## src/rtl/envelope_pkg.sv

```systemverilog
// Shared types and helpers for the ADSR envelope block.
// Build option: ADSR_EXP_RELEASE_EN selects exponential release in adsr_envelope.
package envelope_pkg;

    typedef enum logic [2:0] {
        ENV_IDLE    = 3'd0,
        ENV_ATTACK  = 3'd1,
        ENV_DECAY   = 3'd2,
        ENV_SUSTAIN = 3'd3,
        ENV_RELEASE = 3'd4
    } env_state_t;

    // Default envelope fraction width and the matching full-scale level.
    localparam int ENV_E    = 8;
    localparam int ENV_FULL = 1 << ENV_E;

    // Add with a ceiling; operands are small enough that 32 bits never wrap.
    function automatic int unsigned satAdd(input int unsigned a,
                                           input int unsigned b,
                                           input int unsigned ceiling);
        int unsigned s;
        s = a + b;
        return (s > ceiling) ? ceiling : s;
    endfunction

    // Subtract with a floor: max(a - b, floorVal) without ever going negative.
    function automatic int unsigned satSub(input int unsigned a,
                                           input int unsigned b,
                                           input int unsigned floorVal);
        if (a <= floorVal + b) begin
            return floorVal;
        end
        return a - b;
    endfunction

endpackage

```

## src/rtl/env_scale.sv

```systemverilog
// Combinational sample scaler: out = (sample * level) >> E.
// A level of exactly 2**E passes the sample through unchanged.
module env_scale #(
    parameter int N = 8,
    parameter int E = 8
) (
    input  logic [N-1:0] sample_i,
    input  logic [E:0]   level_i,
    output logic [N-1:0] scaled_o
);

    logic [N+E:0] product;
    logic [N+E:0] shifted;

    // Full-width product, then drop the fraction bits; clamp guards levels above full scale.
    always_comb begin
        product  = {{(E+1){1'b0}}, sample_i} * {{N{1'b0}}, level_i};
        shifted  = product >> E;
        scaled_o = (shifted > {{(E+1){1'b0}}, {N{1'b1}}}) ? {N{1'b1}} : shifted[N-1:0];
    end

endmodule

```

## src/rtl/adsr_envelope.sv

```systemverilog
// Per-note ADSR amplitude envelope applied to the positive and negative
// half-wave sine samples ahead of the PWM DACs.
// Build option: define ADSR_EXP_RELEASE_EN for exponential release
// (level -= (level >> REL_SHIFT) + 1); otherwise release is linear by release_step_i.
module adsr_envelope
    import envelope_pkg::*;
#(
    parameter int N         = 8,
    parameter int E         = ENV_E,
    parameter int REL_SHIFT = 4
) (
    input  logic         clk,
    input  logic         reset,
    input  logic         sample_tick_i,
    input  logic         note_on_i,
    input  logic         note_off_i,
    input  logic [E:0]   attack_step_i,
    input  logic [E:0]   decay_step_i,
    input  logic [E:0]   sustain_level_i,
    input  logic [E:0]   release_step_i,
    input  logic [N-1:0] pos_in_i,
    input  logic [N-1:0] neg_in_i,
    output logic [N-1:0] pos_out_o,
    output logic [N-1:0] neg_out_o,
    output logic [E:0]   level_o,
    output logic         busy_o
);

    localparam int         FULL     = (E == ENV_E) ? ENV_FULL : (1 << E);
    localparam logic [E:0] FULL_LVL = FULL[E:0];

    env_state_t   state_q, state_d;
    logic [E:0]   level_q;
    logic [E:0]   levelNext;
    logic [E:0]   susClamped;
    logic [N-1:0] pos_q, neg_q;
    logic [N-1:0] posScaled, negScaled;

    // Both half-waves are scaled by the level held before this tick's update.
    env_scale #(.N(N), .E(E)) uScalePos (
        .sample_i (pos_in_i),
        .level_i  (level_q),
        .scaled_o (posScaled)
    );

    env_scale #(.N(N), .E(E)) uScaleNeg (
        .sample_i (neg_in_i),
        .level_i  (level_q),
        .scaled_o (negScaled)
    );

    // Sustain targets above full scale are treated as full scale.
    always_comb begin
        susClamped = (sustain_level_i > FULL_LVL) ? FULL_LVL : sustain_level_i;
    end

    // Level the envelope would take on a tick, always derived from the current state.
    always_comb begin
        levelNext = level_q;
        unique case (state_q)
            ENV_IDLE: begin
                levelNext = level_q;
            end
            ENV_ATTACK: begin
                if (attack_step_i == '0) begin
                    levelNext = FULL_LVL;
                end else begin
                    levelNext = (E+1)'(satAdd(32'(level_q), 32'(attack_step_i), 32'(FULL)));
                end
            end
            ENV_DECAY: begin
                if (decay_step_i == '0) begin
                    levelNext = susClamped;
                end else begin
                    levelNext = (E+1)'(satSub(32'(level_q), 32'(decay_step_i), 32'(susClamped)));
                end
            end
            ENV_SUSTAIN: begin
                levelNext = susClamped;
            end
            ENV_RELEASE: begin
`ifdef ADSR_EXP_RELEASE_EN
                levelNext = (E+1)'(satSub(32'(level_q), 32'(level_q >> REL_SHIFT) + 32'd1, 32'd0));
`else
                if (release_step_i == '0) begin
                    levelNext = '0;
                end else begin
                    levelNext = (E+1)'(satSub(32'(level_q), 32'(release_step_i), 32'd0));
                end
`endif
            end
            default: begin
                levelNext = '0;
            end
        endcase
    end

    // Next state: note_on beats note_off, notes beat tick-driven phase transitions.
    always_comb begin
        state_d = state_q;
        if (note_on_i) begin
            state_d = ENV_ATTACK;
        end else if (note_off_i && (state_q == ENV_ATTACK || state_q == ENV_DECAY ||
                                    state_q == ENV_SUSTAIN)) begin
            state_d = ENV_RELEASE;
        end else if (sample_tick_i) begin
            unique case (state_q)
                ENV_ATTACK:  if (levelNext == FULL_LVL)   state_d = ENV_DECAY;
                ENV_DECAY:   if (levelNext == susClamped) state_d = ENV_SUSTAIN;
                ENV_RELEASE: if (levelNext == '0)         state_d = ENV_IDLE;
                ENV_IDLE, ENV_SUSTAIN: state_d = state_q;
                default:     state_d = ENV_IDLE;
            endcase
        end
    end

    // State moves every clock; level and the output samples only move on a tick.
    always_ff @(posedge clk) begin
        if (reset) begin
            state_q <= ENV_IDLE;
            level_q <= '0;
            pos_q   <= '0;
            neg_q   <= '0;
        end else begin
            state_q <= state_d;
            if (sample_tick_i) begin
                level_q <= levelNext;
                pos_q   <= posScaled;
                neg_q   <= negScaled;
            end
        end
    end

`ifdef ADSR_EXP_RELEASE_EN
    logic unusedRelease;
    assign unusedRelease = ^release_step_i;
`endif

    assign pos_out_o = pos_q;
    assign neg_out_o = neg_q;
    assign level_o   = level_q;
    assign busy_o    = (state_q != ENV_IDLE);

endmodule

```

## config.mk

```make
export PLATFORM = ihp-sg13g2
export DESIGN_NAME = adsr_envelope
export DESIGN_NICKNAME = d
export VERILOG_FILES = /design/src/rtl/envelope_pkg.sv /design/src/rtl/env_scale.sv /design/src/rtl/adsr_envelope.sv
export SDC_FILE = /design/constraint.sdc
export NUM_CORES = 1
export LEC_CHECK = 0
export BUFFER_PORTS_ARGS = -buffer_cell sg13g2_buf_2
export CORE_MARGIN = 20
export CORE_UTILIZATION = 60
export CTS_CLUSTER_DIAMETER = 200
export DETAILED_ROUTE_END_ITERATION = 16
export MAX_ROUTING_LAYER = Metal4
export PLACE_DENSITY = 0.78
export SLEW_MARGIN = 40
export SYNTH_ARGS = -nofsm -noshare
export SYNTH_HDL_FRONTEND = slang
export SYNTH_HIERARCHICAL = 1
export SYNTH_SLANG_ARGS = --single-unit
export TNS_END_PERCENT = 50
```

## constraint.sdc

```tcl
create_clock -name clk -period 3.25 [get_ports clk]
set_input_delay 0.325 -clock clk [delete_from_list [all_inputs] [get_ports clk]]
set_output_delay 0.325 -clock clk [all_outputs]
set_load 0.01 [all_outputs]
```

# == Word-level counts from Yosys, hierarchy flattened ==
# Index checks and enable logic that the tools add are counted.
# totals
output_inout_bits,26
register_bits,28
input_bits,57
word_cells,77
# classes
multipliers,2
order_cmp,6
reduce_logical,17
addsub,4
n_mux,24
bitwise,1
n_eq_ne,17
# ops
op,count
two-way mux 9 bit,8
case mux 9 bit (5 select lines),1
logical NOT 9 bit,4
multiplier 8 x 9 -> 17 bit,2
adder 9 x 9 -> 10 bit,2
greater-than comparator 9 x 8 -> 1 bit (second input constant),2
subtractor 9 bit,2
two-way mux 8 bit,2
two-way mux 3 bit,5
AND reduction 5 bit,3
case mux 3 bit (4 select lines),1
greater-than comparator 10 x 9 -> 1 bit (second input constant),1
<= comparator 9 x 10 -> 1 bit,1
equality test 9 bit,1
equality test 9 bit (second input constant),1
greater-than comparator 9 bit (second input constant),1
<= comparator 9 bit,1
!= test 4 x 2 -> 1 bit (second input constant),2
two-way mux 1 bit,7
equality test 3 x 2 -> 1 bit (second input constant),2
!= test 3 x 1 -> 1 bit (second input constant),2
!= test 3 bit (second input constant),2
nonzero test 3 bit,2
!= test 2 x 1 -> 1 bit (second input constant),2
other kinds (11),14

# == Logic depth before layout (Yosys ltp) ==
# Gate-level depths: netlist (run 1).
# logic_depth
word_depth,16
depth_mapped,20
ltp_nobuf,16

# == By module ==
# Netlist (run 1), hierarchy kept.
# modules_own_cells
module,n_inst,area_per_inst_um2,cells_per_inst
env_scale,2,5616.6,545
adsr_envelope,1,8004.5,715

# == Least setup slack after synthesis (run 1) ==
# Ideal clock, no wire load.
# synth_timing
kind,register to register
start,register level_q[2] (netlist: level_o[2])
end,register pos_q[6] (netlist: pos_out_o[6])
period_less_slack_ps,2544
t_arrival_ps,2418
t_required_ps,3124
stages_incl_launch_ff,19
slack_ps,706
n_path_buf,2
cell_sequence,dfrbpq_1 > buf_16 > buf_2 > nand4_1 > a21oi_1 > xnor2_1 > nand3_1 > and3_1 > nor4_1 > a21o_1 > a22oi_1 > or3_1 > a22oi_1 > a21oi_2 > o21ai_1 > nand2b_1 > nand4_1 > nand2_1 > a21oi_1
# synth_between
elab_chain_cells,3
# synth_rtl
element,line,text
from (decl),adsr_envelope.sv:33,logic [E:0] level_q;
from (signal assigned),adsr_envelope.sv:127,level_q <= levelNext;
multiplier 8 x 9 -> 17 bit (*),env_scale.sv:17,"product = {{(E+1){1'b0}}, sample_i} * {{N{1'b0}}, level_i};"
greater-than comparator 9 x 8 -> 1 bit,env_scale.sv:19,"scaled_o = (shifted > {{(E+1){1'b0}}, {N{1'b1}}}) ? {N{1'b1}} : shifted[N-1:0];"
two-way mux 8 bit (*),env_scale.sv:19,
via posScaled[6],adsr_envelope.sv:37,"logic [N-1:0] posScaled, negScaled;"
to (signal assigned),adsr_envelope.sv:128,pos_q <= posScaled;
to (decl),adsr_envelope.sv:36,"logic [N-1:0] pos_q, neg_q;"
# Mark *: on every way through the listed nets, which the timed path passes. The rest lies on a longest branch.
# A chain may end at the register's enable or synchronous reset.

# == Final worst setup path (run 1) ==
# layout_timing
start,register level_q[5] (netlist: level_o[5])
end,register neg_q[5] (netlist: neg_out_o[5])
# layout_between
elab_chain_cells,3
# layout_rtl
element,line,text
multiplier 8 x 9 -> 17 bit (*),env_scale.sv:17,
greater-than comparator 9 x 8 -> 1 bit,env_scale.sv:19,
two-way mux 8 bit (*),env_scale.sv:19,
via negScaled[5],adsr_envelope.sv:37,
to (signal assigned),adsr_envelope.sv:129,neg_q <= negScaled;
to (decl),adsr_envelope.sv:36,
# Marked as above.

==> implementation parameters, run 1 <==
Parameter                              Value

Clock tree
  Root buffer cell ... buf_8
  Clock-pin slew reported for the worst setup and hold paths after clock tree synthesis ... 0.04 ns
  TritonCTS clock tree ... done
  Worst-skew pair later-pin latency ... 0.15 ns
  Sinks on Clock Net ... 28
  Number of buffers inserted for hold repair after clock tree synthesis ... 0
  Number of H-tree levels ... 2
  Total CTS buffers ... 5
  Maximum root-to-sink buffer count ... 2

Power and ir drop
  Maximum ir drop on the vdd rail ... 0.00674 V
  Areal power density over the cells ... 101 nW/um2
  Power Total ... 2.01 mW
  Leakage power figure ... 770 nW

Synth
  Mean Syn Cell Area ... 10.7 um2
  Cell count after synthesis ... 1805
  Post-synthesis instance area ... 19200 um2
  Total of flip-flops plus latches after synthesis ... 28
  Number of different library cells in the post-synthesis netlist ... 36
  Main synth FF type ... dfrbpq_1
  Seq/Total Area, Yosys ... 0.0713
  Count of yosys warnings during synthesis ... 5

Worst setup path
  Most frequent cell on the critical path ... o21ai_1
  Worst endpoint required time ... 3.28 ns
  Crit path capture type ... flip-flop
  Crit path buf inv count ... 2
  Arrival time of data at the critical path endpoint ... 3.03 ns
  Logic depth of the worst register-to-register path ... 18
  Top delay family on crit path ... compound AO/OA/AOI/OAI gates
  Worst stage delay on the critical path ... 0.30 ns
  Type of the worst setup path ... reg2reg
  Depth of the critical timing path with buffers and inverters included ... 18
  Critical-path cell list ... buf_1 > a22oi_1 > o21ai_1 > xnor2_1 > nor2_1 > o21ai_1 > a21oi_1 > o21ai_1 > buf_2 > nand2_2 > a221oi_1 > a22oi_1 > a21oi_2 > nor3_2 > nor3_2 > o21ai_1 > nand2_1 > a21oi_1
  Maximum net fanout on the critical path ... 8
  Internal reg-to-reg setup slack ... 0.25 ns
  Critical path launch point type ... flip-flop
  Crit-path slowest cell ... dfrbpq_1

Finish
  Share of cells above drive strength 1 ... 0.0647
  Layout-stage area growth over the synthesis result ... 3.02%
  Total number of nets in the final design ... 1977
  Diode insertion count for antenna repair ... 0
  Final instance area ... 19800 um2
  Most frequent cells in the layout ... nand2_1, o21ai_1, xnor2_1
  Leading cell type in the layout, fill and taps excluded ... nand2_1

STA
  Max-slew headroom at the worst pin ... 0.809
  Sum of negative setup slack ... 0 ns
  Worst clock skew ... 0.00645 ns
  Worst path setup slack after routing ... 0.247 ns
  Smallest hold slack ... 0.306 ns
  Clock period minus final worst setup slack ... 3.00 ns
  Fin. max-slew vios ... 0
  Worst Max-Slew Pin Slew ... 0.479 ns
  Setup violation total in the final timing report ... 0
  Final hold violation count ... 0
  Maximum clock frequency ... 333 MHz
  Final worst-path cycle share ... 0.924
  Pins over their fanout limit ... 0

GRT
  GRT Overall Usage ... 0.157
  Antenna violations before repair ... 0
  Global-route wire length before repair ... 68.1 mm
  Pin count of the biggest net entering global routing ... 9
  Via count of the first global-routing pass ... 11.6k
  Total congestion overflow after global routing ... 0

Placed design
  DP Wirelength ... 35.5 mm
  Final GP Congestion ... 0.650
  Placement-stage worst setup slack ... 0.203 ns
  Post-placement cell area ... 19700 um2
  Count of buffers from port buffering ... 82

Detailed routing
  Top routing layer in use ... Metal4
  Metal2 WL ... 22.6 mm
  Drc violations ... 0
  Total length of routed Metal4 wires ... 3.25 mm
  Metal3 Wirelength ... 16.7 mm
  Vias after detailed routing ... 12.7k
  First DRT Iteration DRCs ... 869
  Number of optimization iterations in the first detailed-route pass ... 5
  Antenna viol nets, final ... 0
  DRT Wirelength ... 42.6 mm
  Average routed wire per standard cell ... 22.2 um
  Avg Vias per Cell ... 6.63

Floorplanning
  Number of placement rows ... 46
  Initial Utilization ... 0.620
  Die extent in x ... 219 um
  Total Die Area ... 48000 um2
  Well tap count ... 0
  Std-Cell Core Area ... 31000 um2
  DIE HEIGHT ... 219 um
  I/O pin count ... 83

Run
  Maximum Capacitance Violations ... 0

Min path
  Cell count of the worst hold path ... 2
  Type of the most critical hold path ... reg2reg

Status
  Run status ... finished, final reports clean
[synthesized netlist by cell type (22+ instances only)]
library cell	instances	area (um2)
a22oi_1	60	651
inv_1	50	272
nor4_1	26	283
nor2b_1	46	417
a21oi_1	136	1230
buf_2	22	200
nor2_1	115	835
xnor2_1	149	2160
xor2_1	65	943
buf_1	84	610
and2_1	63	572
nand2_1	313	2270
nor3_1	42	381
mux2_1	26	472
o21ai_1	162	1470
dfrbpq_1	28	1370
nand2b_1	61	553
nand3_1	60	544
or2_1	47	426
nand4_1	39	425
a221oi_1	51	740
a21o_1	52	660
[state kept, by name, summed over array words and instances (netlist names)]
| name | count |
|---|---|
| level_o | 9 |
| state_q | 3 |
| pos_out_o | 8 |
| neg_out_o | 8 |
[power by group]
part           total (mW)  internal [mW]  switching, mW
Clock               0.214          0.114         0.0991
Combinational        1.26          0.519          0.741
Sequential          0.533          0.511         0.0218
[repair_timing]
item,CTS,global route
setup buffers,0,6
resized for setup,0,1
setup endpoints to repair,0,15
[worst register-to-register path, delay by kind of cell, from the launching register on]
family / cells / stage delay [ns]
compound gates: 10 / 1.43
xor+xnor: 1 / 0.27
buf+inv: 2 / 0.35
flops: 1 / 0.30
simple gates: 5 / 0.51
[worst paths after layout]
| path | start | endpoint |
|---|---|---|
| worst max register to register | level_o[5]$_SDFFE_PP0P_ | neg_out_o[5]$_SDFFE_PP0P_ |
| worst min-delay path | neg_out_o[5]$_SDFFE_PP0P_ | neg_out_o[5]$_SDFFE_PP0P_ |
| worst max-delay path | level_o[5]$_SDFFE_PP0P_ | neg_out_o[5]$_SDFFE_PP0P_ |
| worst min register to register | neg_out_o[5]$_SDFFE_PP0P_ | neg_out_o[5]$_SDFFE_PP0P_ |
[per-stage QoR]
step,utilization,std cells
finish,0.638,1918
global route,0.638,1918
CTS,0.637,1912
detailed placement,0.633,1907
global placement,0.633,1907
floorplan,-,1832
[per-layer routing]
| metal | up-vias | GRT usage |
|---|---|---|
| Metal5 | - | - |
| Metal3 | 604 | 0.158 |
| Metal4 | 0 | 0.00285 |
| Metal1 | 6443 | - |
| Metal2 | 5674 | 0.308 |
[cells by family after synthesis]
kind of cell	share of synthesized area
simple gates	0.400
compound gates	0.250
xor+xnor	0.161
buf+inv	0.0925
flops	0.0713
mux	0.0245
other cells	0.000377
[layout make-up]
type	count	area [um2]
sequential	28	1370
multi-input combinational	1591	16100
fill	1801	11200
tie	28	203
inverter	50	272
timing repair buffer	216	1770
clock buffer	5	118
Power figures use the tool's default switching activity.
==> run 2: changes to the inputs <==
Settings changed: CORE_ASPECT_RATIO set to 0.7, SYNTH_HIERARCHICAL 1 to unset.
==> run 2 against run 1 <==
  * First-iteration DRC count down 4.4%
  * Synthesized cell count down 2.4%
  * Routed wire length is 1.1% higher
  * Cell area fell by 5.6%
  * Area after synthesis decreased by 3.1%
  * Clock skew fell by 0.0030 ns
  * Flip-flop and latch count unchanged
  * Critical endpoint is now neg_out_o[4]$_SDFFE_PP0P_
==> implementation parameters, run 2 <==
Parameter                              Value

Clock tree
  Number of H-tree levels ... 2 (unchanged)
  Clock-pin slew reported for the worst setup and hold paths after clock tree synthesis ... 0.03 ns (about the same)
  Maximum root-to-sink buffer count ... 2 (unchanged)
  Number of buffers inserted for hold repair after clock tree synthesis ... 0 (unchanged)
  Root buffer cell ... buf_8
  Total CTS buffers ... 5 (unchanged)
  TritonCTS clock tree ... done
  Sinks on Clock Net ... 28 (unchanged)
  Worst-skew pair later-pin latency ... 0.15 ns (about the same)

GRT
  Total congestion overflow after global routing ... 0 (unchanged)
  Via count of the first global-routing pass ... 11.6k (-0.27%)
  Most Crowded Layer GR ... Metal2
  GRT Overall Usage ... 0.161 (+0.00410)
  Antenna violations before repair ... 0 (unchanged)
  Grt Metal2 use ... 0.242 (-0.0665)
  Global routing Metal4 resource utilization ... 0.000547 (-0.00230)
  Grt Metal3 use ... 0.224 (+0.0658)
  Global-route wire length before repair ... 67.9 mm (-0.21%)
  Pin count of the biggest net entering global routing ... 9 (unchanged)

Finish
  Storage cell area ... 1380 um2 (+0.40%)
  Total number of nets in the final design ... 1870 (-5.4%)
  Layout-stage area growth over the synthesis result ... 0.282%
  Leading cell type in the layout, fill and taps excluded ... nand2_1
  Most frequent cells in the layout ... nand2_1, o21ai_1, xnor2_1
  Share of cells above drive strength 1 ... 0.0756 (+0.0110)
  Max reg flops ... 9 (unchanged)
  Number of filler instances in the final layout ... 1777 (-1.3%)
  Area of the multi-input gates ... 14800 um2 (-8.0%)
  Diode insertion count for antenna repair ... 0 (unchanged)
  Finished Core Util ... 0.619 (-0.0190)
  Final instance area ... 18700 um2 (-5.6%)

Synth
  Mean Syn Cell Area ... 10.6 um2 (-0.63%)
  Top-count cell post-synth ... nand2_1
  Area fraction of the dominant cell type after synthesis ... 0.128 (+0.0103)
  Total of flip-flops plus latches after synthesis ... 28 (unchanged)
  Seq/Total Area, Yosys ... 0.0735 (+0.00225)
  Leading post-synthesis cells by cell area ... xnor2_1, nand2_1, o21ai_1, dfrbpq_1, nor2_1
  Number of different library cells in the post-synthesis netlist ... 38 (+5.6%)
  Post-synthesis instance area ... 18700 um2 (-3.1%)
  Cell accounting for the most synthesized area ... xnor2_1
  Most instantiated cells after synthesis ... nand2_1, o21ai_1, xnor2_1
  Count of yosys warnings during synthesis ... 1 (-4)
  Main synth FF type ... dfrbpq_1
  Cell count after synthesis ... 1761 (-2.4%)

Power and ir drop
  Areal power density over the cells ... 99.2 nW/um2 (-2.1%)
  Fraction of power consumed by combinational cells ... 0.607 (-0.021)
  Sequential share of power ... 0.283 (+0.017)
  Portion of total power attributed to the clock network ... 0.110 (+0.003)
  Leakage power figure ... 787 nW (+2.1%)
  Maximum ir drop on the vdd rail ... 0.00323 V (-52%)
  Total net switching power ... 0.800 mW (-7.1%)
  Net Sw Frac ... 0.432 (+0.00223)
  Cell internal power dissipation ... 1.05 mW (-7.9%)

Floorplanning
  Initial Utilization ... 0.618 (-0.00204)
  DIE HEIGHT ... 188 um (-14%)
  Die extent in x ... 251 um (+14%)
  Total Die Area ... 47000 um2 (-2.0%)
  Well tap count ... 0 (unchanged)
  Std-Cell Core Area ... 30200 um2 (-2.7%)
  I/O pin count ... 83 (unchanged)
  Number of placement rows ... 38 (-17%)

Placed design
  Count of buffers from port buffering ... 82 (unchanged)
  DP Wirelength ... 35.8 mm (+0.86%)
  Final GP Congestion ... 0.695 (+7.0%)
  Post-placement cell area ... 18400 um2 (-6.4%)
  Placement-stage worst setup slack ... 0.0458 ns (-0.157 ns)

STA
  Fin. max-slew vios ... 0 (unchanged)
  Max-slew headroom at the worst pin ... 0.738 (-0.0711)
  Final hold violation count ... 0 (unchanged)
  Sum of negative setup slack ... 0 ns (unchanged)
  Setup violation total in the final timing report ... 0 (unchanged)
  Final worst-path cycle share ... 0.951 (+0.0266)
  Worst path setup slack after routing ... 0.161 ns (-0.0864 ns)
  Smallest hold slack ... 0.324 ns (+0.0178 ns)
  Clock period minus final worst setup slack ... 3.09 ns (+0.0864 ns)
  Worst clock skew ... 0.00346 ns (-0.00299 ns)
  Worst Max-Slew Pin Slew ... 0.657 ns (+0.178 ns)
  Maximum clock frequency ... 324 MHz (-2.8%)
  Pins over their fanout limit ... 0 (unchanged)

Worst setup path
  Launching instance or port of the critical path ... level_o[0]$_SDFFE_PP0P_
  Maximum net fanout on the critical path ... 8 (unchanged)
  Endpoint of the worst setup timing path ... neg_out_o[4]$_SDFFE_PP0P_
  Critical path launch point type ... flip-flop
  Crit path capture type ... flip-flop
  Worst endpoint required time ... 3.27 ns (about the same)
  Type of the worst setup path ... reg2reg
  Internal reg-to-reg setup slack ... 0.16 ns (-0.09 ns)
  Arrival time of data at the critical path endpoint ... 3.11 ns (+0.08 ns)
  Endpoint of the most critical register-to-register path ... neg_out_o[4]$_SDFFE_PP0P_
  Worst flop-to-flop path startpoint ... level_o[0]$_SDFFE_PP0P_
  Logic depth of the worst register-to-register path ... 19 (+1)

Detailed routing
  Antenna viol nets, final ... 0 (unchanged)
  Average routed wire per standard cell ... 23.8 um (+7.1%)
  First DRT Iteration DRCs ... 831 (-4.4%)
  Vias after detailed routing ... 11.6k (-8.6%)
  Metal3 Wirelength ... 22.2 mm (+33%)
  Number of optimization iterations in the first detailed-route pass ... 7 (+2)
  Metal2 WL ... 19.3 mm (-15%)
  Total length of routed Metal4 wires ... 1.66 mm (-49%)
  Drc violations ... 0 (unchanged)
  Avg Vias per Cell ... 6.42 (-3.1%)
  DRT Wirelength ... 43.1 mm (+1.1%)

Status
  Run status ... finished, final reports clean

Run
  Maximum Capacitance Violations ... 0 (unchanged)

Min path
  Type of the most critical hold path ... reg2reg
## run 2: cell count changes in the layout (fill, tap and decap cells not counted), moves of 15 or more
cell,previous run,this run
nand2_1,313,259
a21oi_1,135,105
o21ai_1,162,187
a21o_1,52,30
nor2_1,115,134
xnor2_1,149,165
nor2b_1,46,31
## run 2: cell families (layout without fill, tap and decap cells)
family | count (synthesis) | in the layout | share of synthesized area
compound gates | 417 | 417 | 0.226
simple gates | 809 | 809 | 0.379
flops | 28 | 28 | 0.0735
buf+inv | 269 | 292 | 0.133
other cells | 1 | 28 | 0.000389
mux | 15 | 15 | 0.0146
xor+xnor | 222 | 222 | 0.173
## run 2: through the flow
stage          total power, mW  cells
3_3_place_gp              1.57   1785
5_1_grt                   1.97   1811
4_1_cts                   1.81   1790
3_5_place_dp              1.60   1785
2_1_floorplan             1.42   1788
6_report                  1.85   1811
## run 2: cell type report
| type | instances | area share |
|---|---|---|
| clock buffers | 5 | 0.00631 |
| flip-flops and latches | 28 | 0.0736 |
| repair buffers | 230 | 0.101 |
| tie cells | 28 | 0.0109 |
| inverters | 57 | 0.0166 |
| multi-input cells | 1463 | 0.791 |
## run 2: worst min path at each step
stage | startpoint | endpoint | slack, ns | cells past startpoint
2_1_floorplan | neg_out_o[0]$_SDFFE_PP0P_ | neg_out_o[0]$_SDFFE_PP0P_ | 0.33 | 2
3_3_place_gp | pos_out_o[1]$_SDFFE_PP0P_ | pos_out_o[1]$_SDFFE_PP0P_ | 0.31 | 2
3_5_place_dp | neg_out_o[1]$_SDFFE_PP0P_ | neg_out_o[1]$_SDFFE_PP0P_ | 0.32 | 2
4_1_cts | pos_out_o[1]$_SDFFE_PP0P_ | pos_out_o[1]$_SDFFE_PP0P_ | 0.33 | 2
5_1_grt | pos_out_o[2]$_SDFFE_PP0P_ | pos_out_o[2]$_SDFFE_PP0P_ | 0.35 | 2
6_report | pos_out_o[1]$_SDFFE_PP0P_ | pos_out_o[1]$_SDFFE_PP0P_ | 0.32 | 2
## run 2: per-layer routing
layer,vias up,share of wire
Metal4,0,0.038
Metal1,5990,-
Metal5,-,0
Metal3,399,0.51
Metal2,5244,0.45
## run 2: power by group through the flow
stage                     sequential, mW  combinational [mW]  clock (mW)
after floorplan                    0.522               0.901           0
after global placement             0.528                1.04           0
after detailed placement           0.529                1.07           0
after CTS                          0.524                1.08       0.207
after global routing               0.528                1.23       0.220
final                              0.525                1.13       0.203
## run 2: timing repair
| item | 4_1_cts | 5_1_grt |
|---|---|---|
| endpoints found under the hold margin | 0 | 0 |
| gates resized for setup | 0 | 7 |
| setup buffers | 0 | 21 |
| setup endpoints to repair | 0 | 17 |
## run 2: critical path: stages, from the launching register on
cell and delay, ns:
dfrbpq_1 0.20, buf_8 0.10, buf_1 0.11, nand2_1 0.08, xor2_1 0.28, inv_1 0.20, xnor2_1 0.20, nor3_2 0.18
or4_1 0.14, nand3_1 0.08, o21ai_1 0.12, buf_2 0.13, nand3_1 0.13, and3_1 0.13, nor4_2 0.24, buf_1 0.14
nor2_2 0.05, a221oi_1 0.18, xor2_1 0.17, a21oi_1 0.09
==> run 3: changes to the inputs <==
Settings changed: SYNTH_HIERARCHICAL set to 1.
==> run 3 against run 2 <==
  * Global-route usage rose by 0.31 points
  * First-iteration DRC count is 3.9% higher
  * Total power rose by 9.8%
  * Cell area is 6.8% higher
  * Flip-flop and latch count did not move
  * Non-clock buffer count up 9
  * Combinational power grew 15%
  * Worst hold slack worse by 0.017 ns
  * Largest power group unchanged
  * Die area rose by 2.6%
  * Clock skew up 0.0047 ns
==> implementation parameters, run 3 (synthesis gave the netlist of run 1 again) <==
Parameter                              Value

STA
  Worst Max-Slew Pin Slew ... 0.394 ns (-0.263 ns)
  Maximum clock frequency ... 331 MHz (+2.2%)
  Fin. max-slew vios ... 0 (unchanged)
  Final hold violation count ... 0 (unchanged)
  Final worst-path cycle share ... 0.930 (-0.0208)
  Clock period minus final worst setup slack ... 3.02 ns (-0.0676 ns)
  Setup violation total in the final timing report ... 0 (unchanged)
  Worst path setup slack after routing ... 0.228 ns (+0.0676 ns)
  Worst clock skew ... 0.00818 ns (+0.00472 ns)
  Pins over their fanout limit ... 0 (unchanged)
  Max-slew headroom at the worst pin ... 0.843 (+0.105)

Min path
  Type of the most critical hold path ... reg2reg

GRT
  Total congestion overflow after global routing ... 0 (unchanged)
  Pin count of the biggest net entering global routing ... 9 (unchanged)
  Via count of the first global-routing pass ... 12.3k (+6.8%)
  Antenna violations before repair ... 0 (unchanged)
  GRT Overall Usage ... 0.164 (+0.00311)
  Global-route wire length before repair ... 71.8 mm (+5.6%)

Floorplanning
  Total Die Area ... 48200 um2 (+2.6%)
  Die extent in x ... 254 um (+1.3%)
  Number of placement rows ... 38 (unchanged)
  DIE HEIGHT ... 190 um (+1.2%)
  I/O pin count ... 83 (unchanged)
  Well tap count ... 0 (unchanged)
  Std-Cell Core Area ... 30700 um2 (+1.6%)
  Initial Utilization ... 0.627 (+0.00944)

Worst setup path
  Worst endpoint required time ... 3.28 ns (about the same)
  Maximum net fanout on the critical path ... 8 (unchanged)
  Type of the worst setup path ... reg2reg
  Critical path launch point type ... flip-flop
  Crit path capture type ... flip-flop
  Arrival time of data at the critical path endpoint ... 3.06 ns (-0.05 ns)

Detailed routing
  Total length of routed Metal4 wires ... 2.31 mm (+40%)
  Number of optimization iterations in the first detailed-route pass ... 5 (-2)
  Antenna viol nets, final ... 0 (unchanged)
  Avg Vias per Cell ... 6.67 (+3.8%)
  Metal2 WL ... 21.2 mm (+10%)
  Vias after detailed routing ... 12.9k (+11%)
  Metal3 Wirelength ... 21.8 mm (-1.7%)
  Top routing layer in use ... Metal4
  Average routed wire per standard cell ... 23.3 um (-1.9%)
  First DRT Iteration DRCs ... 863 (+3.9%)
  Drc violations ... 0 (unchanged)
  DRT Wirelength ... 45.3 mm (+5.1%)

Run
  Maximum Capacitance Violations ... 0 (unchanged)

Finish
  Layout-stage area growth over the synthesis result ... 3.82%
  Most frequent cells in the layout ... nand2_1, o21ai_1, xnor2_1
  Total number of nets in the final design ... 2000 (+7.0%)
  Max reg flops ... 9 (unchanged)
  Diode insertion count for antenna repair ... 0 (unchanged)
  Leading cell type in the layout, fill and taps excluded ... nand2_1
  Finished Core Util ... 0.651 (+0.0317)
  Share of cells above drive strength 1 ... 0.0649 (-0.0107)

Power and ir drop
  Fraction of power consumed by combinational cells ... 0.638 (+0.031)
  Portion of total power attributed to the clock network ... 0.100 (-0.010)
  Cell internal power dissipation ... 1.15 mW (+9.2%)
  Maximum ir drop on the vdd rail ... 0.00744 V (+130%)
  Net Sw Frac ... 0.435 (+0.00324)
  Leakage power figure ... 743 nW (-5.5%)
  Areal power density over the cells ... 102 nW/um2 (+2.9%)
  Sequential share of power ... 0.262 (-0.021)
  Power Total ... 2.04 mW (+9.8%)
  Total net switching power ... 0.886 mW (+11%)

Clock tree
  Worst-skew pair later-pin latency ... 0.15 ns (about the same)
  Total CTS buffers ... 5 (unchanged)
  Clock-pin slew reported for the worst setup and hold paths after clock tree synthesis ... 0.04 ns (about the same)
  Maximum root-to-sink buffer count ... 2 (unchanged)
  Root buffer cell ... buf_8
  Sinks on Clock Net ... 28 (unchanged)
  TritonCTS clock tree ... done
  Number of H-tree levels ... 2 (unchanged)
  Number of buffers inserted for hold repair after clock tree synthesis ... 0 (unchanged)

Placed design
  DP Wirelength ... 37.5 mm (+4.6%)
  Final GP Congestion ... 0.654 (-5.9%)
  Placement-stage worst setup slack ... 0.0714 ns (+0.0256 ns)
  Count of buffers from port buffering ... 82 (unchanged)

Status
  Run status ... finished, final reports clean
==> run 3: cell types whose count changed in the layout (fill, tap and decap cells not counted), sizes merged, moves of 16 or more <==
cell | before | now
a21o | 30 | 52
o21ai | 187 | 162
nand2 | 263 | 323
nor2 | 135 | 115
a21oi | 113 | 140
xnor2 | 165 | 149
==> run 3: cell type report <==
type	instances	area (um2)
multi-input cells	1591	16100
flip-flops and latches	28	1370
tie cells	28	203
repair buffers	239	1910
clock buffers	5	118
fillers	1767	10700
inverters	50	272
==> run 3: layer usage <==
metal,global-route usage,up-vias
Metal5,-,-
Metal4,0.000723,0
Metal3,0.207,496
Metal2,0.271,5968
Metal1,-,6479
==> run 3: final timing paths <==
| kind | startpoint | to | slack [ns] | depth (start not counted) |
|---|---|---|---|---|
| worst min register to register | pos_out_o[0]$_SDFFE_PP0P_ | pos_out_o[0]$_SDFFE_PP0P_ | 0.31 | 2 |
| worst max-delay path | level_o[2]$_SDFFE_PP0P_ | pos_out_o[6]$_SDFFE_PP0P_ | 0.23 | 19 |
| worst min-delay path | pos_out_o[0]$_SDFFE_PP0P_ | pos_out_o[0]$_SDFFE_PP0P_ | 0.31 | 2 |
| worst max register to register | level_o[2]$_SDFFE_PP0P_ | pos_out_o[6]$_SDFFE_PP0P_ | 0.23 | 19 |
==> run 3: power groups by stage <==
stage,Sequential [mW],Clock [mW],Combinational (mW)
6_report,0.533,0.204,1.30
3_3_place_gp,0.536,0,1.21
5_1_grt,0.536,0.223,1.41
2_1_floorplan,0.538,0,0.999
3_5_place_dp,0.537,0,1.25
4_1_cts,0.533,0.209,1.26
==> run 3: through the flow <==
step | instance area [um2] | std cells | TNS (ns) | hold slack, ns
2_1_floorplan | 19400 | 1832 | 0 | 0.303
3_3_place_gp | 19700 | 1915 | 0 | 0.293
3_5_place_dp | 19700 | 1915 | 0 | 0.299
4_1_cts | 19800 | 1920 | 0 | 0.310
5_1_grt | 20000 | 1941 | -0.0832 | 0.316
6_report | 20000 | 1941 | 0 | 0.307
==> run 3: what timing repair did <==
| item | CTS | global route |
|---|---|---|
| gates resized for setup | 0 | 4 |
| endpoints found under the setup margin | 0 | 18 |
| setup buffers | 0 | 21 |
==> run 3: worst max-delay path: stages, from the launching register on <==
cell and delay [ns]:
dfrbpq_1 0.28, buf_2 0.17, buf_2 0.14, nand2_1 0.10, xor2_1 0.15, xor2_1 0.24, a221oi_1 0.16, and3_1 0.13
nor4_1 0.26, a21o_1 0.18, a22oi_1 0.09, or3_1 0.19, a22oi_1 0.11, buf_2 0.14, a21oi_2 0.11, o21ai_1 0.12
nand2b_1 0.10, nand4_1 0.12, nand2_1 0.06, a21oi_1 0.05
